File: src/rtl/uart_transmitter.sv
// UART transmit end: start bit, eight data bits LSB first, odd parity, STOP_BITS stop bits.
// Bytes arrive over a send/ready handshake and the serial line is driven from a register.
module uart_transmitter #(
    parameter int CLKS_PER_BIT = 40,
    parameter int STOP_BITS    = 1
) (
    input  logic       clk,
    input  logic       reset,
    input  logic [7:0] data_in,
    input  logic       send,
    input  logic       par_err,
    output logic       ready,
    output logic       out,
    output logic       busy,
    output logic       done
);

    typedef enum logic [2:0] {
        IDLE,
        START,
        DATA,
        PARITY,
        STOP
    } state_t;

    localparam logic [15:0] BAUD_LAST = 16'(CLKS_PER_BIT - 1);
    localparam logic        STOP_LAST = 1'(STOP_BITS - 1);

    state_t      r_state;
    state_t      w_stateNext;
    logic [7:0]  r_shift;
    logic [7:0]  w_shiftNext;
    logic [2:0]  r_bitIdx;
    logic [2:0]  w_bitIdxNext;
    logic [15:0] r_baudCnt;
    logic [15:0] w_baudCntNext;
    logic        r_stopCnt;
    logic        w_stopCntNext;
    logic        r_parity;
    logic        w_parityNext;
    logic        r_out;
    logic        w_outNext;
    logic        r_done;
    logic        w_doneNext;
    logic        w_accept;
    logic        w_baudTick;

    // ready is gated by reset so no byte can be accepted while reset is held.
    assign ready      = (r_state == IDLE) && reset;
    assign busy       = (r_state != IDLE);
    assign out        = r_out;
    assign done       = r_done;
    assign w_accept   = send && ready;
    assign w_baudTick = (r_baudCnt == BAUD_LAST);

    always_ff @(posedge clk) begin
        if (!reset) begin
            r_state   <= IDLE;
            r_shift   <= 8'h00;
            r_bitIdx  <= 3'd0;
            r_baudCnt <= 16'd0;
            r_stopCnt <= 1'b0;
            r_parity  <= 1'b0;
            r_out     <= 1'b1;
            r_done    <= 1'b0;
        end else begin
            r_state   <= w_stateNext;
            r_shift   <= w_shiftNext;
            r_bitIdx  <= w_bitIdxNext;
            r_baudCnt <= w_baudCntNext;
            r_stopCnt <= w_stopCntNext;
            r_parity  <= w_parityNext;
            r_out     <= w_outNext;
            r_done    <= w_doneNext;
        end
    end

    always_comb begin
        w_stateNext   = r_state;
        w_shiftNext   = r_shift;
        w_bitIdxNext  = r_bitIdx;
        w_baudCntNext = r_baudCnt;
        w_stopCntNext = r_stopCnt;
        w_parityNext  = r_parity;
        w_doneNext    = 1'b0;
        w_outNext     = 1'b1;

        if (r_state != IDLE) begin
            w_baudCntNext = w_baudTick ? 16'd0 : r_baudCnt + 16'd1;
        end

        case (r_state)
            IDLE: begin
                if (w_accept) begin
                    w_shiftNext   = data_in;
                    w_parityNext  = ~^data_in ^ par_err;
                    w_baudCntNext = 16'd0;
                    w_bitIdxNext  = 3'd0;
                    w_stopCntNext = 1'b0;
                    w_stateNext   = START;
                end
            end
            START: begin
                if (w_baudTick) begin
                    w_bitIdxNext = 3'd0;
                    w_stateNext  = DATA;
                end
            end
            DATA: begin
                if (w_baudTick) begin
                    w_shiftNext = {1'b0, r_shift[7:1]};
                    if (r_bitIdx == 3'd7) begin
                        w_stateNext = PARITY;
                    end else begin
                        w_bitIdxNext = r_bitIdx + 3'd1;
                    end
                end
            end
            PARITY: begin
                if (w_baudTick) begin
                    w_stopCntNext = 1'b0;
                    w_stateNext   = STOP;
                end
            end
            STOP: begin
                if (w_baudTick) begin
                    if (r_stopCnt == STOP_LAST) begin
                        w_stateNext = IDLE;
                        w_doneNext  = 1'b1;
                    end else begin
                        w_stopCntNext = r_stopCnt + 1'b1;
                    end
                end
            end
            default: begin
                w_stateNext = IDLE;
            end
        endcase

        // The line level is registered, so it is decoded from the state being entered.
        case (w_stateNext)
            START:   w_outNext = 1'b0;
            DATA:    w_outNext = w_shiftNext[0];
            PARITY:  w_outNext = w_parityNext;
            default: w_outNext = 1'b1;
        endcase
    end

endmodule
File: config.mk
export PLATFORM = asap7
export DESIGN_NAME = uart_transmitter
export DESIGN_NICKNAME = d
export VERILOG_FILES = /design/src/rtl/uart_transmitter.sv
export SDC_FILE = /design/constraint.sdc
export NUM_CORES = 1
export LEC_CHECK = 0
export BUFFER_PORTS_ARGS = -buffer_cell BUFx2_ASAP7_75t_R
export CORE_ASPECT_RATIO = 0.75
export CORE_MARGIN = 1
export CORE_UTILIZATION = 29
export CORNER = BC
export DETAILED_ROUTE_END_ITERATION = 6
export PLACE_DENSITY = 0.44
export SYNTH_ARGS = -nofsm -noshare
export SYNTH_HDL_FRONTEND = slang
export SYNTH_SLANG_ARGS = --single-unit
File: constraint.sdc
# times in ps, capacitances in fF
create_clock -name clk -period 309 [get_ports clk]
set_input_delay 30.9 -clock clk [delete_from_list [all_inputs] [get_ports clk]]
set_output_delay 30.9 -clock clk [all_outputs]
set_load 1 [all_outputs]
==> flow_summary_export.csv, run 1 <==
group,metric,value,unit
route,drt_iter0_markers,70,
worst_setup_path,r2r_start,"r_baudCnt[3]",
clock_tree,cts_hold_buf,0,
timing,setup_viol,0,
finish,instances_no_fill,283,
worst_hold_path,hold_path_end,"r_shift[7]",
worst_setup_path,startpoint_type,"flip-flop",
yosys,synth-warning-count,1,
finish,multi_input_area,15.4,um2
placed_design,dp_slack,55.8,ps
worst_setup_path,ff2ff_setup_slack,59,ps
clock_tree,htreeDepth,2,
power_and_ir_drop,ir_worst_vdd,3.53,mV
yosys,synthSimpleGateAreaFrac,29.2,%
placed_design,placedCellCount,276,
yosys,synth_xor_area_share,7.80,%
yosys,synthesis.nets,220,
finish,antenna_cells,0,
yosys,synth_compound_area_share,20.5,%
grt,grt_pass1_wl,835,um
timing,fmax,4010,MHz
grt,grt_usage,4.95,%
floorplan,floorplan.die.width,13.1,um
clock_tree,cts_tree,"done",
timing,hold_violations,0,
clock_tree,clk_latency,40,ps
grt,overflow,0,
power_and_ir_drop,p_leak,18.2,nW
timing,rsz0062_at_grt,"false",
yosys,synth_cell_types,29,
yosys,synth_fa_ha_area_share,0,%
finish,num-fill-cells,425,
worst_hold_path,min_path_type,"input port to flip-flop",
clock_tree,cts_inserted_buffers,5,
floorplan,die_area,135,um2
run,drv_cap,0,
timing,post-route-period-util,80.8,%
yosys,syn_inst,208,
clock_tree,ctsResizeCount,0,
route,vias,1941,
yosys,ys_seq_area_share,36.0,%
yosys,syn_avg_cell_area,0.129,um2
power_and_ir_drop,power_density,11100,nW/um2
route,viasPerCell,6.86,
route,dr.pass1.iters,3,
worst_hold_path,min_path_cells,3,
finish,syn2layout_area_growth,11.3,%
floorplan,rows,30,
clock_tree,clkTransAtPathRegs,15,ps
floorplan,io_pins,16,
timing,relSlewSlack,77.2,%
yosys,netlist_area,26.7,um2
finish,seq_area,9.62,um2
route,drc_errors,0,
yosys,yosys_register_bits,33,
clock_tree,clk_path_buf_depth,2,
clock_tree,postCtsSetupRepairBufs,0,
finish,layout_common_cells,"33 x DFFHQNx1, 23 x INVx1, 17 x AND3x1",
timing,post-route-min-period,250,ps
grt,grt_pass1_vias,1685,
route,ant_nets,0,
floorplan,start_util,30.0,%
timing,finalMaxSlewViolations,0,
placed_design,dp_hpwl,391,um
floorplan,core,89.2,um2
status,status,"completed",
worst_setup_path,crit_arrival,284,ps
floorplan,die_h,10.3,um
placed_design,placement.io_buffers,15,
timing,finalSetupTns,0,ps
worst_setup_path,critical_path_class,"flip-flop to flip-flop",
worst_setup_path,reg2reg_depth,6,
worst_setup_path,cp.required,344,ps
timing,tightest_slew,73.0,ps
clock_tree,cts-root-buf,"BUFx4",
finish,design_area,29.8,um2
route,totalWireLength,540,um
yosys,synth_comb_area_leader,"simple AND/OR/NAND/NOR gates",
worst_setup_path,r2r_end,"r_baudCnt[15]",
worst_setup_path,critPathCaptureType,"flip-flop",
route,wl_per_cell,1.91,um
worst_setup_path,worstPathMaxFanout,8,
timing,finClkSkew,2.00,ps
finish,drive_gt1_share,34.5,%
placed_design,dpl_cell_area,29.1,um2
grt,grt_max_degree,22,
placed_design,place_congestion,0.508,
finish,final_common_cell,"DFFHQNx1",
finish,nNetsFinal,235,
clock_tree,clkSinkCount,33,
worst_hold_path,holdCritStartpoint,"data_in[7]",
timing,finalWorstSetupSlack,59.5,ps
## critical path, cell delays in order (launching register included)
cell and delay (ps):
DFFHQNx1 56, OR3x1 33, OR5x1 44, OR4x1 38, OR4x1 32, XOR2x2 26
AND2x2 14
## synthesized netlist by cell type (all sizes together)
cell type	number	share of area, %
AND2	13	4.3
AND3	18	5.9
AND4	7	2.7
AND5	7	3.1
AO21	7	2.3
AO221	7	3.8
AO31	1	0.87
AO32	3	1.3
AOI21	1	0.44
AOI211	1	0.65
BUF	9	2.6
DFFHQN	33	36
INV	24	4.0
NAND2	12	3.9
NOR2	11	3.6
NOR3	1	0.60
OA21	10	3.8
OA211	9	3.9
OA31	2	1.6
OAI21	4	1.7
OR2	3	0.98
OR3	9	2.9
OR4	2	0.76
OR5	1	0.44
XNOR2	9	5.4
XOR2	4	2.4
## routing by layer
layer  global-route usage (%)  routed length [um]  up-vias
M3                       7.31                 209       95
M5                       1.63                  15        0
M2                       13.8                 272     1063
M6                          0                   0        0
M1                          -                   -      767
M7                          0                   0        -
M4                       1.84                  42       16
## report_power, final
part,internal [mW],switching [mW],total (mW)
sequential,0.169,0.00262,0.171
clock,0.0507,0.0541,0.105
combinational,0.0289,0.0262,0.0551
## cell families after synthesis
group           count (synthesis)
flops                          33
xor+xnor                       13
buf+inv                        33
compound gates                 45
simple gates                   84
## state kept, by name (all words and copies together), names as in the netlist
signal     count
r_shift        8
r_parity       1
r_bitIdx       3
done           1
r_baudCnt     16
r_state        3
out            1
## final cells by class
type / instances / area share [%]
multi-input combinational: 142 / 51.6
tap: 60 / 5.88
sequential: 33 / 32.3
timing repair buffer: 17 / 4.26
clock buffer: 7 / 2.35
inverter: 24 / 3.57
## worst max path at each step
stage / depth (start not counted) / to / slack, ps / startpoint
floorplan: 7 / r_baudCnt[15] / 70 / r_baudCnt[3]
global placement: 6 / r_baudCnt[15] / 58 / r_baudCnt[3]
detailed placement: 6 / r_baudCnt[15] / 56 / r_baudCnt[3]
CTS: 6 / r_baudCnt[15] / 61 / r_baudCnt[3]
global route: 6 / r_baudCnt[15] / 56 / r_baudCnt[3]
finish: 6 / r_baudCnt[15] / 59 / r_baudCnt[3]
## through the flow
step / hold WS (ps) / power (mW) / util (%)
finish: 18.7 / 0.331 / 33.4
global route: 17.3 / 0.341 / 33.4
CTS: 18.0 / 0.333 / 33.4
detailed placement: 49.0 / 0.232 / 32.6
global placement: 50.0 / 0.232 / 32.6
floorplan: 47.1 / 0.223 / -
No activity file was read; power rests on OpenSTA's default activity.
==> run 2, diff against run 1 <==
- ABC_AREA: unset -> 1
- PLACE_DENSITY: 0.44 -> 0.43
- clock period: 309 -> 231 ps (I/O delays scaled with it)
==> run 2 against run 1 <==
Via count grew 16%. Cell count grew 34%. Count of clock-buffer cells in the layout is the same. Routed wire length grew 15%. Maximum frequency grew 23%. First-iteration DRC count shrank 64%. Non-clock buffer count grew 4. Critical endpoint is now r_shift[7]. Largest cell class unchanged.
==> flow_summary_export.csv, run 2 <==
group,metric,value,unit
grt,grt_max_degree,13,
floorplan,start_util,29.9,%
clock_tree,clkTransAtPathRegs,15,ps
yosys,yosys.cell_count.top_type,"NOR2x1",
route,ant_nets,0,
finish,instances_no_fill,380,
worst_setup_path,cp_num_buf_inv,1,
worst_hold_path,min_path_type,"input port to flip-flop",
timing,rsz0062_at_grt,"false",
floorplan,io_pins,16,
route,totalWireLength,622,um
yosys,synthDominantCellAreaShare,28.1,%
timing,finalMaxSlewViolations,0,
clock_tree,cts_hold_buf,0,
worst_setup_path,crit_arrival,237,ps
timing,setup_viol,0,
route,drt_iter0_markers,25,
floorplan,core,115,um2
yosys,synth_cell_types,36,
placed_design,placement.io_buffers,15,
worst_setup_path,path_delay_family,"simple AND/OR/NAND/NOR gates",
yosys,netlist_area,34.2,um2
clock_tree,clk_latency,41,ps
timing,post-route-min-period,203,ps
finish,design_area,37.5,um2
status,status,"completed",
power_and_ir_drop,p_leak,22.9,nW
worst_setup_path,cp.required,265,ps
timing,finalWorstSetupSlack,27.9,ps
finish,regMostFlops,"r_baudCnt",
yosys,ys.flop_type,"DFFHQNx1",
worst_setup_path,r2r_start,"r_state[2]",
timing,fmax,4920,MHz
yosys,syn_avg_cell_area,0.116,um2
finish,syn2layout_area_growth,9.68,%
yosys,yosys_register_bits,33,
route,drc_errors,0,
placed_design,placedCellCount,373,
placed_design,place_congestion,0.527,
finish,layout_common_cells,"52 x NOR2x1, 43 x INVx1, 38 x NAND2x1",
floorplan,rows,34,
finish,largest_reg_flops,16,
power_and_ir_drop,ir_worst_vdd,2.55,mV
route,viasPerCell,5.94,
floorplan,floorplan.die.width,14.5,um
clock_tree,htreeDepth,2,
yosys,async_reset_ff_share,0,%
yosys,syn_inst,295,
timing,finClkSkew,2.77,ps
route,vias,2257,
worst_setup_path,critical-path-max-stage-delay,50,ps
grt,grt_pass1_wl,1010,um
finish,final_common_cell,"NOR2x1",
worst_setup_path,startpoint_type,"flip-flop",
clock_tree,cts_tree,"done",
worst_hold_path,holdCritStartpoint,"reset",
run,drv_cap,0,
clock_tree,cts_inserted_buffers,5,
yosys,ys_seq_area_share,28.1,%
route,wl_per_cell,1.64,um
route,m3WireLength,256,um
timing,relSlewSlack,82.7,%
worst_setup_path,crit_start,"r_state[2]",
route,wl_m2,318,um
finish,nNetsFinal,324,
grt,grt_pass1_vias,2077,
finish,drive_gt1_share,24.0,%
grt,overflow,0,
worst_setup_path,worstPathCellList,"NAND2x2, NOR2x2, INVx6, AO21x2, NAND2x2, NOR2x2, NOR2x1, AO21x1, AND2x2",
timing,finalSetupTns,0,ps
placed_design,dp_slack,23.7,ps
worst_setup_path,ff2ff_setup_slack,28,ps
placed_design,dp_hpwl,502,um
finish,reg_top3,"r_baudCnt x16, r_shift x8",
worst_setup_path,critical_path_class,"flip-flop to flip-flop",
clock_tree,cts-root-buf,"BUFx4",
worst_setup_path,crit_slowest_cell,"DFFHQNx1",
timing,post-route-period-util,87.9,%
power_and_ir_drop,power_density,11800,nW/um2
yosys,synth-warning-count,1,
clock_tree,postCtsSetupRepairBufs,0,
timing,tightest_slew,55.2,ps
clock_tree,clkSinkCount,33,
placed_design,dpl_cell_area,36.8,um2
power_and_ir_drop,finalPower,444,uW
clock_tree,clk_path_buf_depth,2,
yosys,yosys.area.top_type,"DFFHQNx1",
floorplan,die_area,166,um2
worst_setup_path,worstPathMaxFanout,8,
worst_setup_path,critPathCaptureType,"flip-flop",
grt,grt_usage,4.78,%
route,m4_length,36,um
finish,antenna_cells,0,
timing,hold_violations,0,
yosys,synthesis.nets,307,
yosys,ys_top_cells_by_area,"DFFHQNx1 28%, NOR2x1 13%, NAND2x1 9.7%",
clock_tree,ctsResizeCount,0,
floorplan,die_h,11.4,um
route,dr.pass1.iters,2,
yosys,ys_top_cells_by_count,"52 x NOR2x1, 43 x INVx1, 38 x NAND2x1, 33 x DFFHQNx1, 18 x AND3x1",
## run 2: cell count changes in the layout (fill, tap and decap cells not counted), sizes merged, moves of 9 or more
cell,previous run,this run
NAND3,0,10
AOI21,1,10
NOR2,11,56
OAI21,4,15
NAND2,12,41
OR3,9,0
INV,24,46
## run 2: cells by family after synthesis
logic type	count (synthesis)	synth area share (%)
AOI/OAI and AO/OA	53	17.5
DFF	33	28.1
xor gates and xnor gates	8	3.75
and+or+nand+nor	144	41.5
buffers and inverters	57	9.13
## run 2: routing by layer
| layer | track usage (%) | vias to the layer above | share of wire, % |
|---|---|---|---|
| M4 | 1.79 | 12 | 5.8 |
| M6 | 0 | 0 | 0 |
| M1 | - | 970 | - |
| M2 | 12.5 | 1195 | 51 |
| M5 | 1.21 | 0 | 1.6 |
| M7 | 0 | - | 0 |
| M3 | 7.96 | 80 | 41 |
## run 2: final cells by class
| class | count | area [um2] |
|---|---|---|
| repair buffers | 21 | 1.62 |
| multi-input cells | 205 | 21.4 |
| well taps | 68 | 1.98 |
| inverters | 46 | 2.13 |
| fillers | 556 | 77.0 |
| clock buffers | 7 | 0.700 |
| flip-flops and latches | 33 | 9.62 |
## run 2: per-stage QoR
step | hold slack [ps] | util [%]
global route | 8.02 | 32.7
global placement | 45.9 | 32.1
CTS | 7.18 | 32.7
floorplan | 25.9 | -
detailed placement | 45.0 | 32.1
finish | 8.05 | 32.7
## run 2: power breakdown
part	leakage (nW)	switching (mW)	internal [mW]	total [mW]
sequential	5.40	0.00388	0.221	0.225
combinational	17.0	0.0443	0.0339	0.0782
clock	0.511	0.0725	0.0678	0.140
## run 2: final timing paths
path | to | cells after the start
setup / recovery | r_shift[7] | 9
hold / removal | done | 2
setup reg to reg | r_shift[7] | 9
hold reg to reg | r_baudCnt[13] | 1
==> run 3, diff against run 2 <==
- PLACE_DENSITY: 0.43 -> 0.55
- clock period: 231 -> 241 ps (I/O delays scaled with it)
==> run 3 against run 2 <==
Sequential share of layout area decreased by 0.13 points. Maximum frequency decreased by 1.6%. Clock skew about the same. Combinational power decreased by 2.7%. Global-route usage decreased by 0.12 points. Highest routed layer unchanged. Critical path depth decreased by 1. Count of clock-buffer cells in the layout increased by 1. Utilization increased by 0.17 points.
==> flow_summary_export.csv, run 3 (synthesized netlist as in run 2, its figures left out) <==
group,metric,value,unit
status,status,"completed",
finish,final_common_cell,"NOR2x1",
timing,rsz0062_at_grt,"false",
worst_setup_path,startpoint_type,"flip-flop",
finish,multi_input_area,21.4,um2
finish,regMostFlops,"r_baudCnt",
power_and_ir_drop,finalPower,463,uW
timing,finalMaxSlewViolations,0,
clock_tree,cts_inserted_buffers,5,
grt,use_m4,1.24,%
power_and_ir_drop,seq_power_share,46.6,%
worst_setup_path,worstPathCellList,"NOR2x1, NAND3x2, NOR2x2, AOI21x1, NOR2x2, OAI21x1, OAI21x1, OAI21x1",
grt,overflow,0,
finish,drive_gt1_share,24.0,%
route,viasPerCell,6.10,
clock_tree,cts_hold_buf,0,
grt,grt_pass1_wl,1020,um
power_and_ir_drop,power_density,12300,nW/um2
finish,largest_reg_flops,16,
timing,holdWs,4.19,ps
power_and_ir_drop,p_leak,22.9,nW
power_and_ir_drop,p_int,342,uW
finish,reg_top3,"r_baudCnt x16, r_shift x8",
floorplan,die_h,11.4,um
route,ant_nets,0,
timing,tightest_slew,55.8,ps
power_and_ir_drop,power_switching,121,uW
timing,fmax,4850,MHz
route,drc_errors,0,
placed_design,dp_hpwl,489,um
route,dr.pass1.iters,3,
worst_setup_path,cp_num_buf_inv,0,
finish,syn2layout_area_growth,10.2,%
clock_tree,cts_tree,"done",
worst_setup_path,critPathCaptureType,"flip-flop",
worst_setup_path,worstPathMaxFanout,8,
worst_setup_path,critical-path-max-stage-delay,50,ps
clock_tree,clk_latency,41,ps
placed_design,placement.io_buffers,15,
clock_tree,clk_path_buf_depth,2,
run,drv_cap,0,
worst_setup_path,crit_arrival,239,ps
timing,setup_viol,0,
route,drt_iter0_markers,27,
worst_setup_path,cpMostUsedCell,"OAI21x1",
grt,grt_max_degree,17,
finish,nNetsFinal,323,
clock_tree,postCtsSetupRepairBufs,0,
clock_tree,htreeDepth,2,
timing,finalWorstSetupSlack,34.7,ps
floorplan,floorplan.die.width,14.5,um
timing,relSlewSlack,82.6,%
floorplan,die_area,166,um2
timing,post-route-min-period,206,ps
clock_tree,clkSinkCount,33,
timing,post-route-period-util,85.6,%
route,wl_per_cell,1.59,um
timing,finClkSkew,2.82,ps
grt,globalRoutem2Util,13.0,%
floorplan,core,115,um2
floorplan,rows,34,
finish,num-fill-cells,536,
clock_tree,cts-root-buf,"BUFx4",
worst_setup_path,cp.required,274,ps
placed_design,place_congestion,0.529,
power_and_ir_drop,switching_share,26.1,%
power_and_ir_drop,share_comb_of_total_power,16.4,%
finish,layout_common_cells,"52 x NOR2x1, 43 x INVx1, 38 x NAND2x1",
worst_setup_path,ff2ff_setup_slack,35,ps
power_and_ir_drop,ir_worst_vdd,2.95,mV
grt,grt_pass1_vias,2156,
timing,finalSetupTns,0,ps
route,totalWireLength,606,um
finish,seq_area,9.62,um2
worst_setup_path,path_delay_family,"simple AND/OR/NAND/NOR gates",
floorplan,start_util,29.9,%
worst_hold_path,min_path_type,"input port to flip-flop",
grt,m3_usage,7.32,%
power_and_ir_drop,p_clk_share,37.0,%
worst_setup_path,critical_path_class,"flip-flop to flip-flop",
grt,grt_busiest_layer,"M2",
finish,final_util,32.9,%
placed_design,dp_slack,33.1,ps
finish,antenna_cells,0,
worst_setup_path,crit_slowest_cell,"DFFHQNx1",
floorplan,io_pins,16,
clock_tree,clkTransAtPathRegs,15,ps
grt,grt_usage,4.66,%
route,vias,2318,
timing,hold_violations,0,
clock_tree,ctsResizeCount,0,
-- run 3: changes by cell type in the layout (fill, tap and decap cells not counted) --
cell / before / now
BUFx12: 0 / 1
BUFx2: 16 / 15
BUFx3: 6 / 5
BUFx4f: 1 / 2
-- run 3: routing by layer --
metal  wire length (um)  vias up
M6                    0        0
M7                    0        -
M5                   18        0
M1                    -      969
M3                  243      109
M2                  303     1225
M4                   41       15
-- run 3: area by class of cell --
cell class,instances,share of cell area (%)
Tap cell,68,5.26
Clock buffer,8,2.59
Inverter,46,5.65
Timing Repair Buffer,20,4.06
Sequential cell,33,25.5
Multi-Input combinational cell,205,56.9
-- run 3: final timing paths --
check	end	from	cells past startpoint
max	out	r_baudCnt[0]	8
min	r_baudCnt[5]	reset	2
max reg2reg	out	r_baudCnt[0]	8
min reg2reg	r_baudCnt[13]	r_baudCnt[13]	1
-- run 3: stage by stage --
step	cell area, um2	instances
6_report	37.7	380
4_1_cts	37.7	380
3_3_place_gp	36.7	372
5_1_grt	37.7	380
2_1_floorplan	34.2	295
3_5_place_dp	36.7	372
-- run 3: power groups by stage --
stage | clock network [mW] | registers [mW] | logic [mW]
2_1_floorplan | 0 | 0.223 | 0.0621
3_3_place_gp | 0 | 0.223 | 0.0763
3_5_place_dp | 0 | 0.223 | 0.0762
4_1_cts | 0.174 | 0.216 | 0.0764
5_1_grt | 0.179 | 0.216 | 0.0798
6_report | 0.171 | 0.216 | 0.0761
